[config.mk]
export PLATFORM = ihp-sg13g2
export DESIGN_NAME = term_writer
export DESIGN_NICKNAME = d
export VERILOG_FILES = /design/src/rtl/term_pkg.sv /design/src/rtl/term_writer.sv
export SDC_FILE = /design/constraint.sdc
export NUM_CORES = 1
export LEC_CHECK = 0
export BUFFER_PORTS_ARGS = -buffer_cell sg13g2_buf_4
export CORE_ASPECT_RATIO = 1.4
export CORE_UTILIZATION = 35
export DETAILED_ROUTE_END_ITERATION = 16
export PLACE_DENSITY = 0.57
export SLEW_MARGIN = 20
export SYNTH_ARGS = -nofsm -noshare
export SYNTH_HDL_FRONTEND = slang
export SYNTH_SLANG_ARGS = --single-unit
export TNS_END_PERCENT = 30
[constraint.sdc]
create_clock -name mclk -period 4.1 [get_ports mclk]
set_input_delay 0.615 -clock mclk [delete_from_list [all_inputs] [get_ports mclk]]
set_output_delay 0.615 -clock mclk [all_outputs]
set_load 0.1 [all_outputs]
[src/rtl/term_pkg.sv]
// rtl/term_pkg.sv - shared constants, control codes and state encoding for term_writer
package term_pkg;

    localparam int COLS         = 132;
    localparam int ROWS         = 30;
    localparam int SCREEN_CELLS = COLS * ROWS;

    localparam logic [7:0] DEF_ATTR   = 8'h70;
    localparam logic [7:0] BLANK_CHAR = 8'h20;

    localparam logic [7:0] CH_BS  = 8'h08;
    localparam logic [7:0] CH_LF  = 8'h0A;
    localparam logic [7:0] CH_FF  = 8'h0C;
    localparam logic [7:0] CH_CR  = 8'h0D;
    localparam logic [7:0] CH_ESC = 8'h1B;

    localparam logic [11:0] ROW_STRIDE    = 12'(COLS);
    localparam logic [11:0] LAST_CELL     = 12'(SCREEN_CELLS - 1);
    localparam logic [11:0] LAST_ROW_BASE = 12'(SCREEN_CELLS - COLS);
    localparam logic [7:0]  LAST_COL      = 8'(COLS - 1);
    localparam logic [4:0]  LAST_ROW      = 5'(ROWS - 1);

    typedef enum logic [2:0] {
        ST_CLEAR,
        ST_IDLE,
        ST_PUT,
        ST_ESC,
        ST_SCR_RD,
        ST_SCR_WR,
        ST_SCR_CLR
    } state_t;

    // Bytes that land in RAM as glyphs; everything else is a control code or ignored.
    function automatic logic is_printable(input logic [7:0] c);
        return (c >= 8'h20) && (c != 8'h7F);
    endfunction

endpackage

[src/rtl/term_writer.sv]
// rtl/term_writer.sv - byte-stream interpreter that writes the 132x30 text screen RAM
module term_writer
    import term_pkg::*;
(
    input  logic        mclk,
    input  logic        rst,
    input  logic [7:0]  in_data,
    input  logic        in_valid,
    output logic        in_ready,
    output logic [11:0] maddr,
    output logic [15:0] wr_data,
    input  logic [15:0] rd_data,
    output logic        mwe,
    output logic        busy,
    output logic [7:0]  cur_col,
    output logic [4:0]  cur_row
);

    // The state names the action that is issued onto the memory port at the
    // next clock edge; every port value is held in a register.
    state_t      state, state_n;
    logic [11:0] cnt, cnt_n;
    logic [11:0] row_base, row_base_n;
    logic [7:0]  attr, attr_n;
    logic [7:0]  col_n;
    logic [4:0]  row_n;
    logic [15:0] wr_q, wr_q_n;
    logic        fwd, fwd_n;
    logic [11:0] maddr_n;
    logic        mwe_n, busy_n, in_ready_n;
    logic        accept, line_feed;

    assign accept = in_valid && in_ready;

    // Scroll copies take the display's registered read port straight back out as
    // write data, so each cell needs only a read cycle and a write cycle.
    assign wr_data = fwd ? rd_data : wr_q;

    // State register.
    always_ff @(posedge mclk or posedge rst) begin
        if (rst) begin
            state <= ST_CLEAR;
        end else begin
            state <= state_n;
        end
    end

    // Cursor, attribute, counters and the registered memory/handshake outputs.
    always_ff @(posedge mclk or posedge rst) begin
        if (rst) begin
            cnt      <= '0;
            row_base <= '0;
            attr     <= DEF_ATTR;
            cur_col  <= '0;
            cur_row  <= '0;
            wr_q     <= '0;
            fwd      <= 1'b0;
            maddr    <= '0;
            mwe      <= 1'b0;
            busy     <= 1'b1;
            in_ready <= 1'b0;
        end else begin
            cnt      <= cnt_n;
            row_base <= row_base_n;
            attr     <= attr_n;
            cur_col  <= col_n;
            cur_row  <= row_n;
            wr_q     <= wr_q_n;
            fwd      <= fwd_n;
            maddr    <= maddr_n;
            mwe      <= mwe_n;
            busy     <= busy_n;
            in_ready <= in_ready_n;
        end
    end

    // Next-state and next-output decode; a line feed is resolved after the case
    // because both LF and a wrapping PUT reach it.
    always_comb begin
        state_n    = state;
        cnt_n      = cnt;
        row_base_n = row_base;
        attr_n     = attr;
        col_n      = cur_col;
        row_n      = cur_row;
        wr_q_n     = wr_q;
        fwd_n      = 1'b0;
        maddr_n    = maddr;
        mwe_n      = 1'b0;
        busy_n     = 1'b0;
        in_ready_n = 1'b0;
        line_feed  = 1'b0;

        case (state)
            ST_CLEAR: begin
                maddr_n = cnt;
                wr_q_n  = {attr, BLANK_CHAR};
                mwe_n   = 1'b1;
                busy_n  = 1'b1;
                if (cnt == LAST_CELL) begin
                    state_n    = ST_IDLE;
                    col_n      = '0;
                    row_n      = '0;
                    row_base_n = '0;
                end else begin
                    cnt_n = cnt + 12'd1;
                end
            end

            ST_IDLE: begin
                in_ready_n = 1'b1;
                if (accept) begin
                    if (is_printable(in_data)) begin
                        maddr_n    = row_base + {4'd0, cur_col};
                        wr_q_n     = {attr, in_data};
                        mwe_n      = 1'b1;
                        in_ready_n = 1'b0;
                        state_n    = ST_PUT;
                    end else begin
                        case (in_data)
                            CH_CR:  col_n = '0;
                            CH_LF:  line_feed = 1'b1;
                            CH_BS: begin
                                if (cur_col != 8'd0) col_n = cur_col - 8'd1;
                            end
                            CH_FF: begin
                                state_n    = ST_CLEAR;
                                cnt_n      = '0;
                                in_ready_n = 1'b0;
                                busy_n     = 1'b1;
                            end
                            CH_ESC: state_n = ST_ESC;
                            default: ;
                        endcase
                    end
                end
            end

            ST_PUT: begin
                in_ready_n = 1'b1;
                state_n    = ST_IDLE;
                if (cur_col == LAST_COL) begin
                    col_n     = '0;
                    line_feed = 1'b1;
                end else begin
                    col_n = cur_col + 8'd1;
                end
            end

            ST_ESC: begin
                in_ready_n = 1'b1;
                if (accept) begin
                    attr_n  = in_data;
                    state_n = ST_IDLE;
                end
            end

            ST_SCR_RD: begin
                maddr_n = cnt;
                busy_n  = 1'b1;
                state_n = ST_SCR_WR;
            end

            ST_SCR_WR: begin
                maddr_n = cnt - ROW_STRIDE;
                mwe_n   = 1'b1;
                fwd_n   = 1'b1;
                busy_n  = 1'b1;
                if (cnt == LAST_CELL) begin
                    cnt_n   = LAST_ROW_BASE;
                    state_n = ST_SCR_CLR;
                end else begin
                    cnt_n   = cnt + 12'd1;
                    state_n = ST_SCR_RD;
                end
            end

            ST_SCR_CLR: begin
                maddr_n = cnt;
                wr_q_n  = {attr, BLANK_CHAR};
                mwe_n   = 1'b1;
                busy_n  = 1'b1;
                if (cnt == LAST_CELL) begin
                    state_n = ST_IDLE;
                end else begin
                    cnt_n = cnt + 12'd1;
                end
            end

            default: begin
                state_n = ST_CLEAR;
                cnt_n   = '0;
                busy_n  = 1'b1;
            end
        endcase

        // Moving down a row is a pure pointer update; on the bottom row the
        // first scroll read is issued right away so no cycle is lost.
        if (line_feed) begin
            if (cur_row != LAST_ROW) begin
                row_n      = cur_row + 5'd1;
                row_base_n = row_base + ROW_STRIDE;
            end else begin
                state_n    = ST_SCR_WR;
                cnt_n      = ROW_STRIDE;
                maddr_n    = ROW_STRIDE;
                mwe_n      = 1'b0;
                busy_n     = 1'b1;
                in_ready_n = 1'b0;
            end
        end
    end

endmodule

## Word-level counts from Yosys, hierarchy flattened

Index checks and enable logic that the tools add are counted.

- Flip-flop bits (word level): 80
- Input bits: 27
- Output and inout bits: 44
- Logic and storage cells: 119

- Add/subtract/negate cells: 7
- Magnitude comparators: 1
- Equality and inequality tests: 21
- Muxes and demuxes: 64
- Reductions and logical operators: 14

Operators with widths:

| kind | number |
|---|---|
| 12-bit two-way mux | 15 |
| 16-bit two-way mux | 3 |
| 12-bit one-hot mux with 4 select lines | 1 |
| 8-bit two-way mux | 5 |
| 12-bit one-hot mux with 3 select lines | 1 |
| 8-bit by 4-bit equality test with 1-bit output (second input constant) | 4 |
| 16-bit one-hot mux with 2 select lines | 1 |
| 8-bit one-hot mux with 3 select lines | 1 |
| 5-bit two-way mux | 4 |
| 1-bit two-way mux | 19 |
| 3-bit two-way mux | 6 |
| 3-bit one-hot mux with 6 select lines | 1 |
| 8-bit one-hot mux with 2 select lines | 1 |
| 12-bit by 1-bit adder with 12-bit output (second input constant) | 1 |
| 12-bit by 8-bit adder with 12-bit output | 1 |
| 12-bit by 8-bit adder with 12-bit output (second input constant) | 1 |
| 12-bit equality test (second input constant) | 1 |
| 12-bit by 8-bit subtractor with 12-bit output (second input constant) | 1 |
| 3-bit equality test (second input constant) | 3 |
| 3-bit OR reduction | 3 |
| 8-bit by 1-bit adder with 8-bit output (second input constant) | 1 |
| 8-bit by 5-bit equality test with 1-bit output (second input constant) | 1 |
| 8-bit equality test (second input constant) | 1 |
| 8-bit by 6-bit greater-or-equal comparator with 1-bit output (second input constant) | 1 |
| 20 further kinds | 30 |

## Depth between registers and ports, before layout

Gate-level depths: netlist of the first run.

- Word-level depth: 7
- Mapped depth: 10

## Worst setup path before layout of the first run

Ideal clock, no wire load.

- Kind: register to output
- Start: register fwd
- End: output port wr_data[0]
- Arrival: 1.198 ns
- Slack: 2.287 ns
- Cell stages (with the launch flop): 4
- Path buffers: 2
- Cell sequence: dfrbpq_1 buf_1 buf_1 o21ai_1

- Word-level cells in the longest chain between the ends: 1

Ends and longest elaborated chain:

| item | RTL line | text |
|---|---|---|
| from (decl) | term_writer.sv:28 | `logic fwd, fwd_n;` |
| from (signal assigned) | term_writer.sv:69 | `fwd <= fwd_n;` |
| 16-bit two-way mux | term_writer.sv:37 | `assign wr_data = fwd ? rd_data : wr_q;` |
| to (decl) | term_writer.sv:11 | `output logic [15:0] wr_data,` |

No other way between the ends.

## Worst setup path in the final report of the first run

- Start: register state[2]
- End: register maddr[6]

- Word-level cells in the longest chain between the ends: 5
- Elaborated cells between the ends (all ways): 11
- Those cells by class: 5 x eq/ne; 4 x mux; 2 x reduce/logical

Ends and longest elaborated chain:

| item | RTL line | text |
|---|---|---|
| from (decl) | term_writer.sv:21 | `state_t state, state_n;` |
| from (signal assigned) | term_writer.sv:44 | `state <= state_n;` |
| 3-bit equality test or 3-bit logical NOT (tied branches) | term_writer.sv:94 | `case (state)` |
| 3-bit OR reduction (no source line) | -- |  |
| 12-bit one-hot mux with 3 select lines | term_writer.sv:94 |  |
| 12-bit two-way mux | term_writer.sv:200 | `if (cur_row != LAST_ROW) begin` |
| 12-bit two-way mux (*) | term_writer.sv:199 | `if (line_feed) begin` |
| via maddr_n[6] | term_writer.sv:29 | `logic [11:0] maddr_n;` |
| to (signal assigned) | term_writer.sv:70 | `maddr <= maddr_n;` |
| to (decl) | term_writer.sv:10 | `output logic [11:0] maddr,` |

Mark *: on every way through the listed nets, which the timed path passes. The rest lies on a longest branch.
A chain may end at the register's enable or synchronous reset.

==> results of run 1 <==
==> power groups by stage <==
stage               registers [uW]  clock network [uW]  logic (uW)
floorplan                     1660                   0         924
global placement              1490                   0        1430
detailed placement            1490                   0        1440
CTS                           1480                 860        1450
global route                  1500                 891        1550
finish                        1480                 845        1450
==> metal layers <==
layer	global-route usage (%)	part of all wire, %
Metal2	19.9	56
Metal3	9.78	38
Metal4	0.664	5.6
Metal5	0	0.014
==> worst max-delay path, stage by stage (launching register included) <==
cell and delay, ns:
dfrbpq_1 0.19, buf_1 0.15, buf_1 0.20, nand2b_1 0.27, a22oi_1 0.16, nand3_1 0.32
buf_1 0.21, a221oi_1 0.21, or2_1 0.11, o21ai_1 0.04
==> per-stage QoR <==
stage / utilization, % / power, uW
floorplan: - / 2580
global placement: 38.2 / 2920
detailed placement: 38.2 / 2940
CTS: 40.9 / 3790
global route: 40.9 / 3950
finish: 40.9 / 3770
==> kinds of logic after synthesis <==
kind of cell | synth area share, %
multiplexers | 5.66
AND/OR/NAND/NOR | 25.9
AO/OA/AOI/OAI | 16.6
XOR/XNOR | 2.91
buffers and inverters | 9.71
flip-flops | 39.3
==> sequential cells by signal, indices dropped and copies added, names as in the netlist <==
signal / count
maddr: 12
attr: 8
in_ready: 1
cur_col: 8
cur_row: 5
mwe: 1
cnt: 12
state: 3
busy: 1
fwd: 1
wr_q: 16
row_base: 12
==> layout make-up <==
type / instances / area [um2]
Multi-Input combinational cell: 491 / 5090
Inverter: 42 / 229
Timing Repair Buffer: 127 / 1430
Fill cell: 1767 / 16500
Clock buffer: 17 / 749
Sequential cell: 80 / 3920
==> final timing paths <==
path,slack (ns),cells past startpoint,end
setup / recovery,2.11,9,maddr[6]$_DFF_PP0_
max in group asynchronous,2.76,5,wr_q[3]$_DFFE_PP0P_
hold reg to reg,0.27,1,wr_q[14]$_DFFE_PP0P_
hold / removal,0.27,1,wr_q[14]$_DFFE_PP0P_
setup reg to reg,2.11,9,maddr[6]$_DFF_PP0_
min in group asynchronous,0.65,2,attr[0]$_DFFE_PP0P_
==> cell usage in the layout (no fill, tap or decap) <==
cell type and instances:
buf_1 57, buf_4 70, mux2_2 1, nand4_1 14, nor2_2 1, nor2_1 55, dfrbpq_1 80, and2_1 14
mux2_1 30, a21o_1 11, xor2_1 10, or3_2 3, nor4_2 4, nand3_1 37, or3_1 4, nor3_2 2
nor3_1 20, a22oi_1 20, and4_2 1, or2_1 15, buf_16 16, a221oi_1 12, xnor2_1 10, a21oi_2 1
or4_1 5, a21oi_1 52, inv_1 42, nor4_1 11, and3_1 7, nor2b_2 1, o21ai_1 70, and4_1 4
nor2b_1 7, nand2b_1 15, nand3b_1 10, buf_8 1, or4_2 1, nand2_1 43
==> summary.txt, run 1 <==
Timing
  • WHS: 0.269 ns
  • Post-layout minimum cycle time: 1.99 ns
  • Measured slew at the worst slew-check pin: 0.494 ns
  • Finish-stage setup viols: 0
  • Setup Skew: 0.00508 ns
  • Final-report max-slew violation count: 0
  • Setup TNS: 0 ns
  • Slew Limit Headroom: 80.3%
  • Max-fanout violation count: 1
  • Post-route setup slack: 2.11 ns
  • Crit share post-route: 48.4%
  • Max Freq: 504 MHz
  • RSZ-0062 raised after global routing: false
  • Final hold violation count: 0

Place
  • Pre-CTS setup slack: 1.92 ns
  • Post-DP Area: 10700 um2
  • Cell Count Post-Placement: 740
  • RD Place Congestion: 0.467
  • DP Wirelength: 17500 um
  • Port Buffers: 70

Synth
  • Post-synth cell types: 38
  • Syn Std Cell Area: 9980 um2
  • Seq/Total Area, Yosys: 39.3%
  • Post-Syn Instances: 681
  • Most frequent cells after synthesis: dfrbpq_1, o21ai_1, nor2_1
  • Post-synthesis register bit count: 80
  • Synthesized Nets: 708
  • Area leader, netlist: dfrbpq_1
  • Ys Warns: 1
  • Synth area leaders: dfrbpq_1, o21ai_1, mux2_1, a21oi_1, nor2_1
  • Top FF cell, synth: dfrbpq_1
  • Avg Inst Size Synth: 14.6 um2
  • Most numerous cell in the Yosys netlist: dfrbpq_1
  • Top cell type's share of synthesized area: 39.3%

Cells and area
  • Synth-to-layout area growth: 14.4%
  • Nets@finish: 786
  • Layout Cells excl Fill: 757
  • Share of post-route cells with drive strength above 1: 13.5%
  • Final Instance Area: 11400 um2
  • Number of diodes: 0

Setup path
  • R2R Path Start: state[2]$_DFF_PP0_
  • Crit-path max FO: 8
  • Kind of start point of the critical path: flip-flop
  • WP data required: 4.27 ns
  • CP startpoint: state[2]$_DFF_PP0_
  • CP Capture Type: flip-flop
  • Crit Path Class: reg -> reg
  • Critical path arrival: 2.16 ns

Pwr
  • Cell Pwr Density: 331 nW/um2
  • Peak VDD IR: 10.7 mV
  • P_sw: 1370 uW
  • Clk pwr share: 22.4%
  • Logic pwr share: 38.3%
  • Switch share: 36.2%
  • Seq pwr share: 39.3%
  • P_int: 2410 uW
  • Leakage: 1.09 uW

Clock tree
  • Total CTS buffers: 17
  • Clock Pin Slew Worst Setup and Hold Paths: 0.03 ns
  • H-tree depth: 4
  • TritonCTS Sinks: 80
  • Cts hold-fix bufs: 0
  • Setup bufs post-CTS: 0
  • CTS tree: done
  • Post-CTS sizing: 0
  • Clock Tree Root: buf_8
  • Max Root-Sink Buffers: 2
  • Skew-Pair Late Insertion Delay: 0.30 ns

Die
  • I/O pins: 71
  • Die ar.: 41700 um2
  • Die width: 178 um
  • Core Rows: 52
  • Core area: 27900 um2
  • Chip height: 235 um
  • Tap cells: 0
  • Initial Util: 35.7%

Route
  • # DRC: 0
  • Antenna Nets Post-Route: 0
  • Routed len/inst: 28.9 um
  • Metal2 Routed Length: 12300 um
  • Initial DRC count: 417
  • DR WL Metal3: 8390 um
  • Vias: 5190
  • Post-DR vias/cell: 6.86
  • 1st-pass router iterations: 5
  • Metal4 WL: 1230 um
  • Wirelength, routed: 21900 um

GRT
  • Antenna violations before repair: 0
  • First-pass GRT wire length: 34700 um
  • Vias in the first global route: 5108
  • Final global-route overflow total: 0
  • Total track usage: 7.30%
  • Largest net degree at the start of global routing: 17

Status
  • Status: finished, violations left
  • Failing checks: fanout limit

Worst hold path
  • Hold crit path type: reg -> reg
  • Hold path start: attr[6]$_DFFE_PP1P_

Flow run
  • Max-Cap Viols: 0
Note: power is estimated with default switching activity, not from simulation.
==> run 2: changes to the inputs <==
- ABC_AREA: default -> 1
- PLACE_DENSITY: 0.57 -> 0.59
- clock period: 4.1 -> 1.6 ns (I/O delays scaled with it)
==> summary.txt, run 2 <==
GRT
  • Largest net degree at the start of global routing: 17 (unchanged)
  • GR Layer Usage Metal4: 0.0872% (-0.58 points)
  • Total track usage: 7.24% (-0.067 points)
  • Vias in the first global route: 4540 (-11%)
  • Metal3 Use GR: 10.4% (+0.61 points)
  • First-pass GRT wire length: 30100 um (-13%)
  • GR Layer Usage Metal2: 19.6% (-0.28 points)
  • Antenna violations before repair: 0 (unchanged)
  • GRT Max-Usage Layer: Metal2
  • Final global-route overflow total: 0 (unchanged)

Setup path
  • Reg2reg path depth: 14 (+5)
  • Reg2reg setup slack: 0.09 ns (-2.02 ns)
  • WP data required: 1.78 ns (-2.49 ns)
  • CP Capture Type: flip-flop
  • Reg2reg end: row_base[6]$_DFF_PP0_
  • Critical path arrival: 1.69 ns (-0.47 ns)
  • R2R Path Start: cur_col[2]$_DFFE_PP0P_
  • Crit-path max FO: 4 (-4)
  • Kind of start point of the critical path: flip-flop
  • Crit Path Class: reg -> reg

Clock tree
  • CTS tree: done
  • Clock Pin Slew Worst Setup and Hold Paths: 0.03 ns (about the same)
  • TritonCTS Sinks: 80 (unchanged)
  • Total CTS buffers: 17 (unchanged)
  • Skew-Pair Late Insertion Delay: 0.31 ns (about the same)
  • Clock Tree Root: buf_8
  • Max Root-Sink Buffers: 2 (unchanged)
  • Cts hold-fix bufs: 0 (unchanged)
  • H-tree depth: 4 (unchanged)

Pwr
  • Peak VDD IR: 5.45 mV (-49%)
  • Cell Pwr Density: 442 nW/um2 (+34%)
  • Leakage: 0.866 uW (-21%)

Synth
  • Most frequent cells after synthesis: nand2_1, inv_1, dfrbpq_1
  • Syn Std Cell Area: 8600 um2 (-14%)
  • Synth area leaders: dfrbpq_1, nand2_1, o21ai_1, a21oi_1, nor2_1
  • Top FF cell, synth: dfrbpq_1
  • Avg Inst Size Synth: 13.8 um2 (-5.6%)
  • Simple-gate share of the synthesized area: 27.1% (+1.2 points)
  • Xor and xnor area share after synthesis: 1.86% (-1.1 points)
  • Ys Warns: 1 (unchanged)
  • Area leader, netlist: dfrbpq_1
  • Top cell type's share of synthesized area: 45.6% (+6.3 points)
  • Seq/Total Area, Yosys: 45.6% (+6.3 points)
  • Post-Syn Instances: 622 (-8.7%)
  • Most numerous cell in the Yosys netlist: nand2_1
  • Synthesized Nets: 649 (-8.3%)
  • Compound-cell area share of the yosys netlist: 15.9% (-0.62 points)
  • Post-synthesis register bit count: 80 (unchanged)
  • Mux cell area share after synthesis: 1.05% (-4.6 points)
  • Main combinational cell family by area after synthesis: simple AND/OR/NAND/NOR gates
  • Post-synth cell types: 33 (-13%)

Die
  • Core area: 24000 um2 (-14%)
  • Die width: 167 um (-5.7%)
  • I/O pins: 71 (unchanged)
  • Initial Util: 35.9% (+0.19 points)
  • Die ar.: 36900 um2 (-11%)
  • Core Rows: 48 (-7.7%)
  • Tap cells: 0 (unchanged)
  • Chip height: 220 um (-6.1%)

Place
  • DP Wirelength: 15800 um (-9.7%)
  • Post-DP Area: 10000 um2 (-6.2%)
  • Port Buffers: 70 (unchanged)
  • RD Place Congestion: 0.501 (+7.2%)

Cells and area
  • Nets@finish: 829 (+5.5%)
  • Final Instance Area: 11100 um2 (-2.7%)
  • Number of diodes: 0 (unchanged)
  • Share of post-route cells with drive strength above 1: 20.5% (+7.0 points)
  • Max reg flops: 16 (unchanged)
  • Synth-to-layout area growth: 29.1%
  • Fin util: 46.4% (+5.5 points)
  • Most frequent cells in the layout: nand2_1, buf_1, inv_1, dfrbpq_1, buf_4
  • Biggest register: wr_q
  • # fillers: 1473 (-17%)

Timing
  • Final hold violation count: 0 (unchanged)
  • Measured slew at the worst slew-check pin: 0.382 ns (-0.113 ns)
  • Crit share post-route: 94.2% (+46 points)
  • Post-layout minimum cycle time: 1.51 ns (-0.478 ns)
  • Max-fanout violation count: 1 (unchanged)
  • RSZ-0062 raised after global routing: true
  • Slew Limit Headroom: 84.8% (+4.5 points)
  • Max Freq: 663 MHz (+32%)
  • Finish-stage setup viols: 0 (unchanged)
  • Setup Skew: 0.0314 ns (+0.0264 ns)
  • WHS: 0.0945 ns (-0.175 ns)
  • Final-report max-slew violation count: 0 (unchanged)

Route
  • Routed len/inst: 24.7 um (-14%)
  • Vias: 4829 (-7.0%)
  • # DRC: 0 (unchanged)
  • Wirelength, routed: 19800 um (-9.6%)
  • Antenna Nets Post-Route: 0 (unchanged)
  • Initial DRC count: 246 (-41%)
  • 1st-pass router iterations: 5 (unchanged)
  • Post-DR vias/cell: 6.04 (-12%)

Flow run
  • Max-Cap Viols: 0 (unchanged)

Status
  • Status: finished, violations left
  • Failing checks: fanout limit

Worst hold path
  • Hold path cells: 2 (+1)
  • Hold Path Sink: attr[5]$_DFFE_PP1P_
  • Hold crit path type: in -> reg
  • Hold path start: in_data[5]
run 2: cell count changes after synthesis, moves of 14 or more:
cell / before / now
inv_1: 42 / 82
nand2_1: 43 / 104
mux2_1: 30 / 5
buf_2: 19 / 2
or2_1: 15 / 1
buf_1: 31 / 11
run 2: area by class of cell:
cell class | instances | area (um2) | share of cell area, %
multi-input cells | 433 | 4030 | 36.3
clock buffers | 17 | 749 | 6.75
inverters | 91 | 533 | 4.80
flip-flops and latches | 80 | 3930 | 35.4
repair buffers | 179 | 1870 | 16.8
run 2: what timing repair did:
action / in CTS / in global routing
setup buffers: 0 / 31
resized for setup: 1 / 29
setup endpoints to repair: 1 / 35
pin swaps: 0 / 16
run 2: routing by layer:
metal	vias up	wire length, um
Metal1	2502	-
Metal2	2166	10900
Metal3	161	8040
Metal4	0	828
Metal5	-	0
run 2: worst max-delay path by stage:
stage | cells past startpoint | startpoint | to
floorplan | 12 | cur_col[0]$_DFFE_PP0P_ | row_base[11]$_DFF_PP0_
global route | 13 | cur_col[2]$_DFFE_PP0P_ | row_base[11]$_DFF_PP0_
CTS | 14 | cur_col[0]$_DFFE_PP0P_ | maddr[11]$_DFF_PP0_
detailed placement | 10 | cnt[0]$_DFF_PP0_ | cur_col[5]$_DFFE_PP0P_
finish | 14 | cur_col[2]$_DFFE_PP0P_ | row_base[6]$_DFF_PP0_
global placement | 14 | cur_col[0]$_DFFE_PP0P_ | maddr[11]$_DFF_PP0_
run 2: logic make-up (layout without fill, tap and decap cells):
group | after synthesis | after routing
xor gates and xnor gates | 11 | 11
and+or+nand+nor | 276 | 276
muxes | 5 | 5
AOI/OAI and AO/OA | 141 | 141
DFF | 80 | 80
buffers and inverters | 109 | 287
run 2: metrics by stage:
stage | power, uW | setup TNS [ns] | setup slack [ns] | cells
global placement | 2790 | 0 | 0.0454 | 752
floorplan | 2700 | -0.849 | -0.132 | 622
detailed placement | 2790 | 0 | 0.0120 | 752
global route | 5050 | -0.218 | -0.0559 | 800
CTS | 4940 | 0 | 0.0214 | 769
finish | 4910 | 0 | 0.0927 | 800
run 2: report_power, final:
| group | switching (uW) | total (uW) | internal, uW |
|---|---|---|---|
| registers | 0 | 2580 | 2580 |
| clock network | 642 | 2140 | 1500 |
| logic | 126 | 190 | 63.6 |
run 2: worst max-delay path: stages, from the launching register on:
cell	delay (ns)
dfrbpq_2	0.21
inv_4	0.04
nand4_1	0.13
nor4_2	0.20
nand2_2	0.09
nand2_2	0.08
inv_4	0.04
nor2_2	0.08
buf_1	0.10
inv_2	0.04
nor2b_2	0.07
nand2_2	0.09
nor3_2	0.09
nor2_1	0.05
nor3_1	0.07
==> run 3: changes to the inputs <==
--- a/config.mk
+++ b/config.mk
@@ -10,4 +10,5 @@
 export CORE_ASPECT_RATIO = 1.4
 export CORE_UTILIZATION = 35
+export CTS_BUF_LIST = sg13g2_buf_8
 export DETAILED_ROUTE_END_ITERATION = 16
 export PLACE_DENSITY = 0.59
==> constraint.sdc (replaced) <==
create_clock -name mclk -period 1.6 [get_ports mclk]
set_input_delay 0.32 -clock mclk [delete_from_list [all_inputs] [get_ports mclk]]
set_output_delay 0.32 -clock mclk [all_outputs]
set_load 0.1 [all_outputs]
==> summary.txt, run 3 (synthesized netlist as in run 2, its figures left out) <==
Worst hold path
  • Hold path cells: 2 (unchanged)
  • Hold Path Sink: attr[4]$_DFFE_PP1P_
  • Hold path start: in_data[4]
  • Hold crit path type: in -> reg

Timing
  • Max-fanout violation count: 1 (unchanged)
  • Final hold violation count: 0 (unchanged)
  • Setup Skew: 0.00515 ns (-0.0263 ns)
  • Max Freq: 681 MHz (+2.7%)
  • Post-route setup slack: 0.132 ns (+0.0393 ns)
  • Crit share post-route: 91.8% (-2.5 points)
  • Measured slew at the worst slew-check pin: 0.255 ns (-0.127 ns)
  • Slew Limit Headroom: 89.8% (+5.1 points)
  • Post-layout minimum cycle time: 1.47 ns (-0.0393 ns)
  • Final-report max-slew violation count: 0 (unchanged)
  • Finish-stage setup viols: 0 (unchanged)

Clock tree
  • TritonCTS Sinks: 80 (unchanged)
  • Skew-Pair Late Insertion Delay: 0.23 ns (-0.08 ns)
  • Max Root-Sink Buffers: 2 (unchanged)
  • Cts hold-fix bufs: 0 (unchanged)
  • Total CTS buffers: 17 (unchanged)
  • H-tree depth: 4 (unchanged)
  • Clock Pin Slew Worst Setup and Hold Paths: 0.03 ns (about the same)
  • CTS tree: done
  • Clock Tree Root: buf_8

Setup path
  • Crit path top cell by count: nor2_1
  • WP data required: 1.71 ns (-0.07 ns)
  • CP Capture Type: flip-flop
  • Crit Path Class: reg -> reg
  • Worst path slowest cell: dfrbpq_1
  • Reg2reg path depth: 11 (-3)
  • Reg2reg setup slack: 0.13 ns (+0.04 ns)
  • Reg2reg end: maddr[11]$_DFF_PP0_
  • R2R Path Start: cnt[3]$_DFF_PP0_
  • Largest delay share family, worst path: simple AND/OR/NAND/NOR gates
  • Crit-path max cell delay: 0.18 ns (-0.03 ns)
  • CP cell instances: buf_1 > nand2b_2 > nor2_1 > inv_1 > nor2_1 > a21oi_2 > nand3b_1 > nor2_1 > nand2_1 > a221oi_1 > a21oi_1
  • Worst path buffer plus inverter count: 2 (-2)
  • Critical path arrival: 1.58 ns (-0.11 ns)
  • Crit-path max FO: 6 (+2)
  • Kind of start point of the critical path: flip-flop

Cells and area
  • Number of diodes: 0 (unchanged)
  • Share of post-route cells with drive strength above 1: 19.4% (-1.1 points)
  • Most common cell after layout, fill and taps aside: nand2_1
  • Synth-to-layout area growth: 24.4%
  • Max reg flops: 16 (unchanged)
  • Most frequent cells in the layout: nand2_1, buf_1, inv_1, dfrbpq_1, buf_4
  • Biggest register: wr_q
  • Fin util: 44.7% (-1.7 points)
  • Nets@finish: 823 (-0.72%)

Die
  • Die width: 167 um (unchanged)
  • Die ar.: 36900 um2 (unchanged)
  • Core Rows: 48 (unchanged)
  • Tap cells: 0 (unchanged)
  • I/O pins: 71 (unchanged)
  • Core area: 24000 um2 (unchanged)
  • Initial Util: 35.9% (unchanged)
  • Chip height: 220 um (unchanged)

GRT
  • Antenna violations before repair: 0 (unchanged)
  • First-pass GRT wire length: 30900 um (+2.7%)
  • Final global-route overflow total: 0 (unchanged)
  • Vias in the first global route: 4755 (+4.7%)
  • Total track usage: 7.37% (+0.13 points)
  • Largest net degree at the start of global routing: 17 (unchanged)

Flow run
  • Max-Cap Viols: 0 (unchanged)

Route
  • Initial DRC count: 337 (+37%)
  • 1st-pass router iterations: 4 (-1)
  • Wirelength, routed: 19500 um (-1.3%)
  • Routed len/inst: 24.6 um (-0.60%)
  • Post-DR vias/cell: 5.98 (-0.91%)
  • Vias: 4749 (-1.7%)
  • # DRC: 0 (unchanged)
  • Antenna Nets Post-Route: 0 (unchanged)

Pwr
  • Total Power: 4070 uW (-17%)
  • Leakage: 0.883 uW (+2.0%)
  • Cell Pwr Density: 381 nW/um2 (-14%)
  • Peak VDD IR: 6.31 mV (+16%)

Place
  • RD Place Congestion: 0.503 (+0.34%)
  • Port Buffers: 70 (unchanged)
  • Pre-CTS setup slack: -0.0195 ns (-0.0315 ns)
  • DP Wirelength: 15900 um (+0.37%)

Status
  • Status: finished, violations left
  • Failing checks: fanout limit
run 3: repair_timing:
| item | in CTS | in global routing |
|---|---|---|
| gates resized for setup | 1 | 16 |
| cloned | 0 | 0 |
| setup endpoints to repair | 1 | 19 |
| setup buffers | 0 | 10 |
| pin swaps | 0 | 6 |
run 3: report_power, final:
| part | switching [uW] | total [uW] | internal, uW |
|---|---|---|---|
| Combinational | 128 | 193 | 64.9 |
| Clock | 530 | 1300 | 772 |
| Sequential | 0 | 2580 | 2580 |
run 3: worst max-delay path by stage:
stage                                 startpoint  slack (ns)                endpoint  cells after the start
after floorplan           cur_col[0]$_DFFE_PP0P_       -0.13  row_base[11]$_DFF_PP0_                     12
after global placement                in_data[5]       -0.05  row_base[11]$_DFF_PP0_                     14
after global routing      cur_col[2]$_DFFE_PP0P_       -0.01  cur_col[6]$_DFFE_PP0P_                     13
final                           cnt[3]$_DFF_PP0_        0.13     maddr[11]$_DFF_PP0_                     11
after detailed placement              in_data[5]       -0.02  row_base[11]$_DFF_PP0_                     14
after CTS                 cur_col[0]$_DFFE_PP0P_        0.04     maddr[10]$_DFF_PP0_                     14
run 3: layer usage:
metal | vias up | track usage [%] | routed length [um]
Metal4 | 0 | 0.299 | 580
Metal3 | 110 | 10.9 | 8240
Metal2 | 2166 | 19.3 | 10700
Metal1 | 2473 | - | -
Metal5 | - | 0 | 0
run 3: per-stage QoR:
step,hold slack [ns],setup TNS (ns),cell area [um2],cells
after floorplan,0.258,-0.849,8600,622
after global placement,0.265,-0.0762,10200,767
after detailed placement,0.271,-0.0518,10200,767
after CTS,0.259,0,10600,784
after global routing,0.260,-0.0182,10700,794
final,0.275,0,10700,794
run 3: layout make-up:
cell class                 count  area [um2]
multi-input combinational    433        4000
fill                        1493       13300
clock buffer                  17         401
sequential                    80        3930
inverter                      91         524
timing repair buffer         173        1850
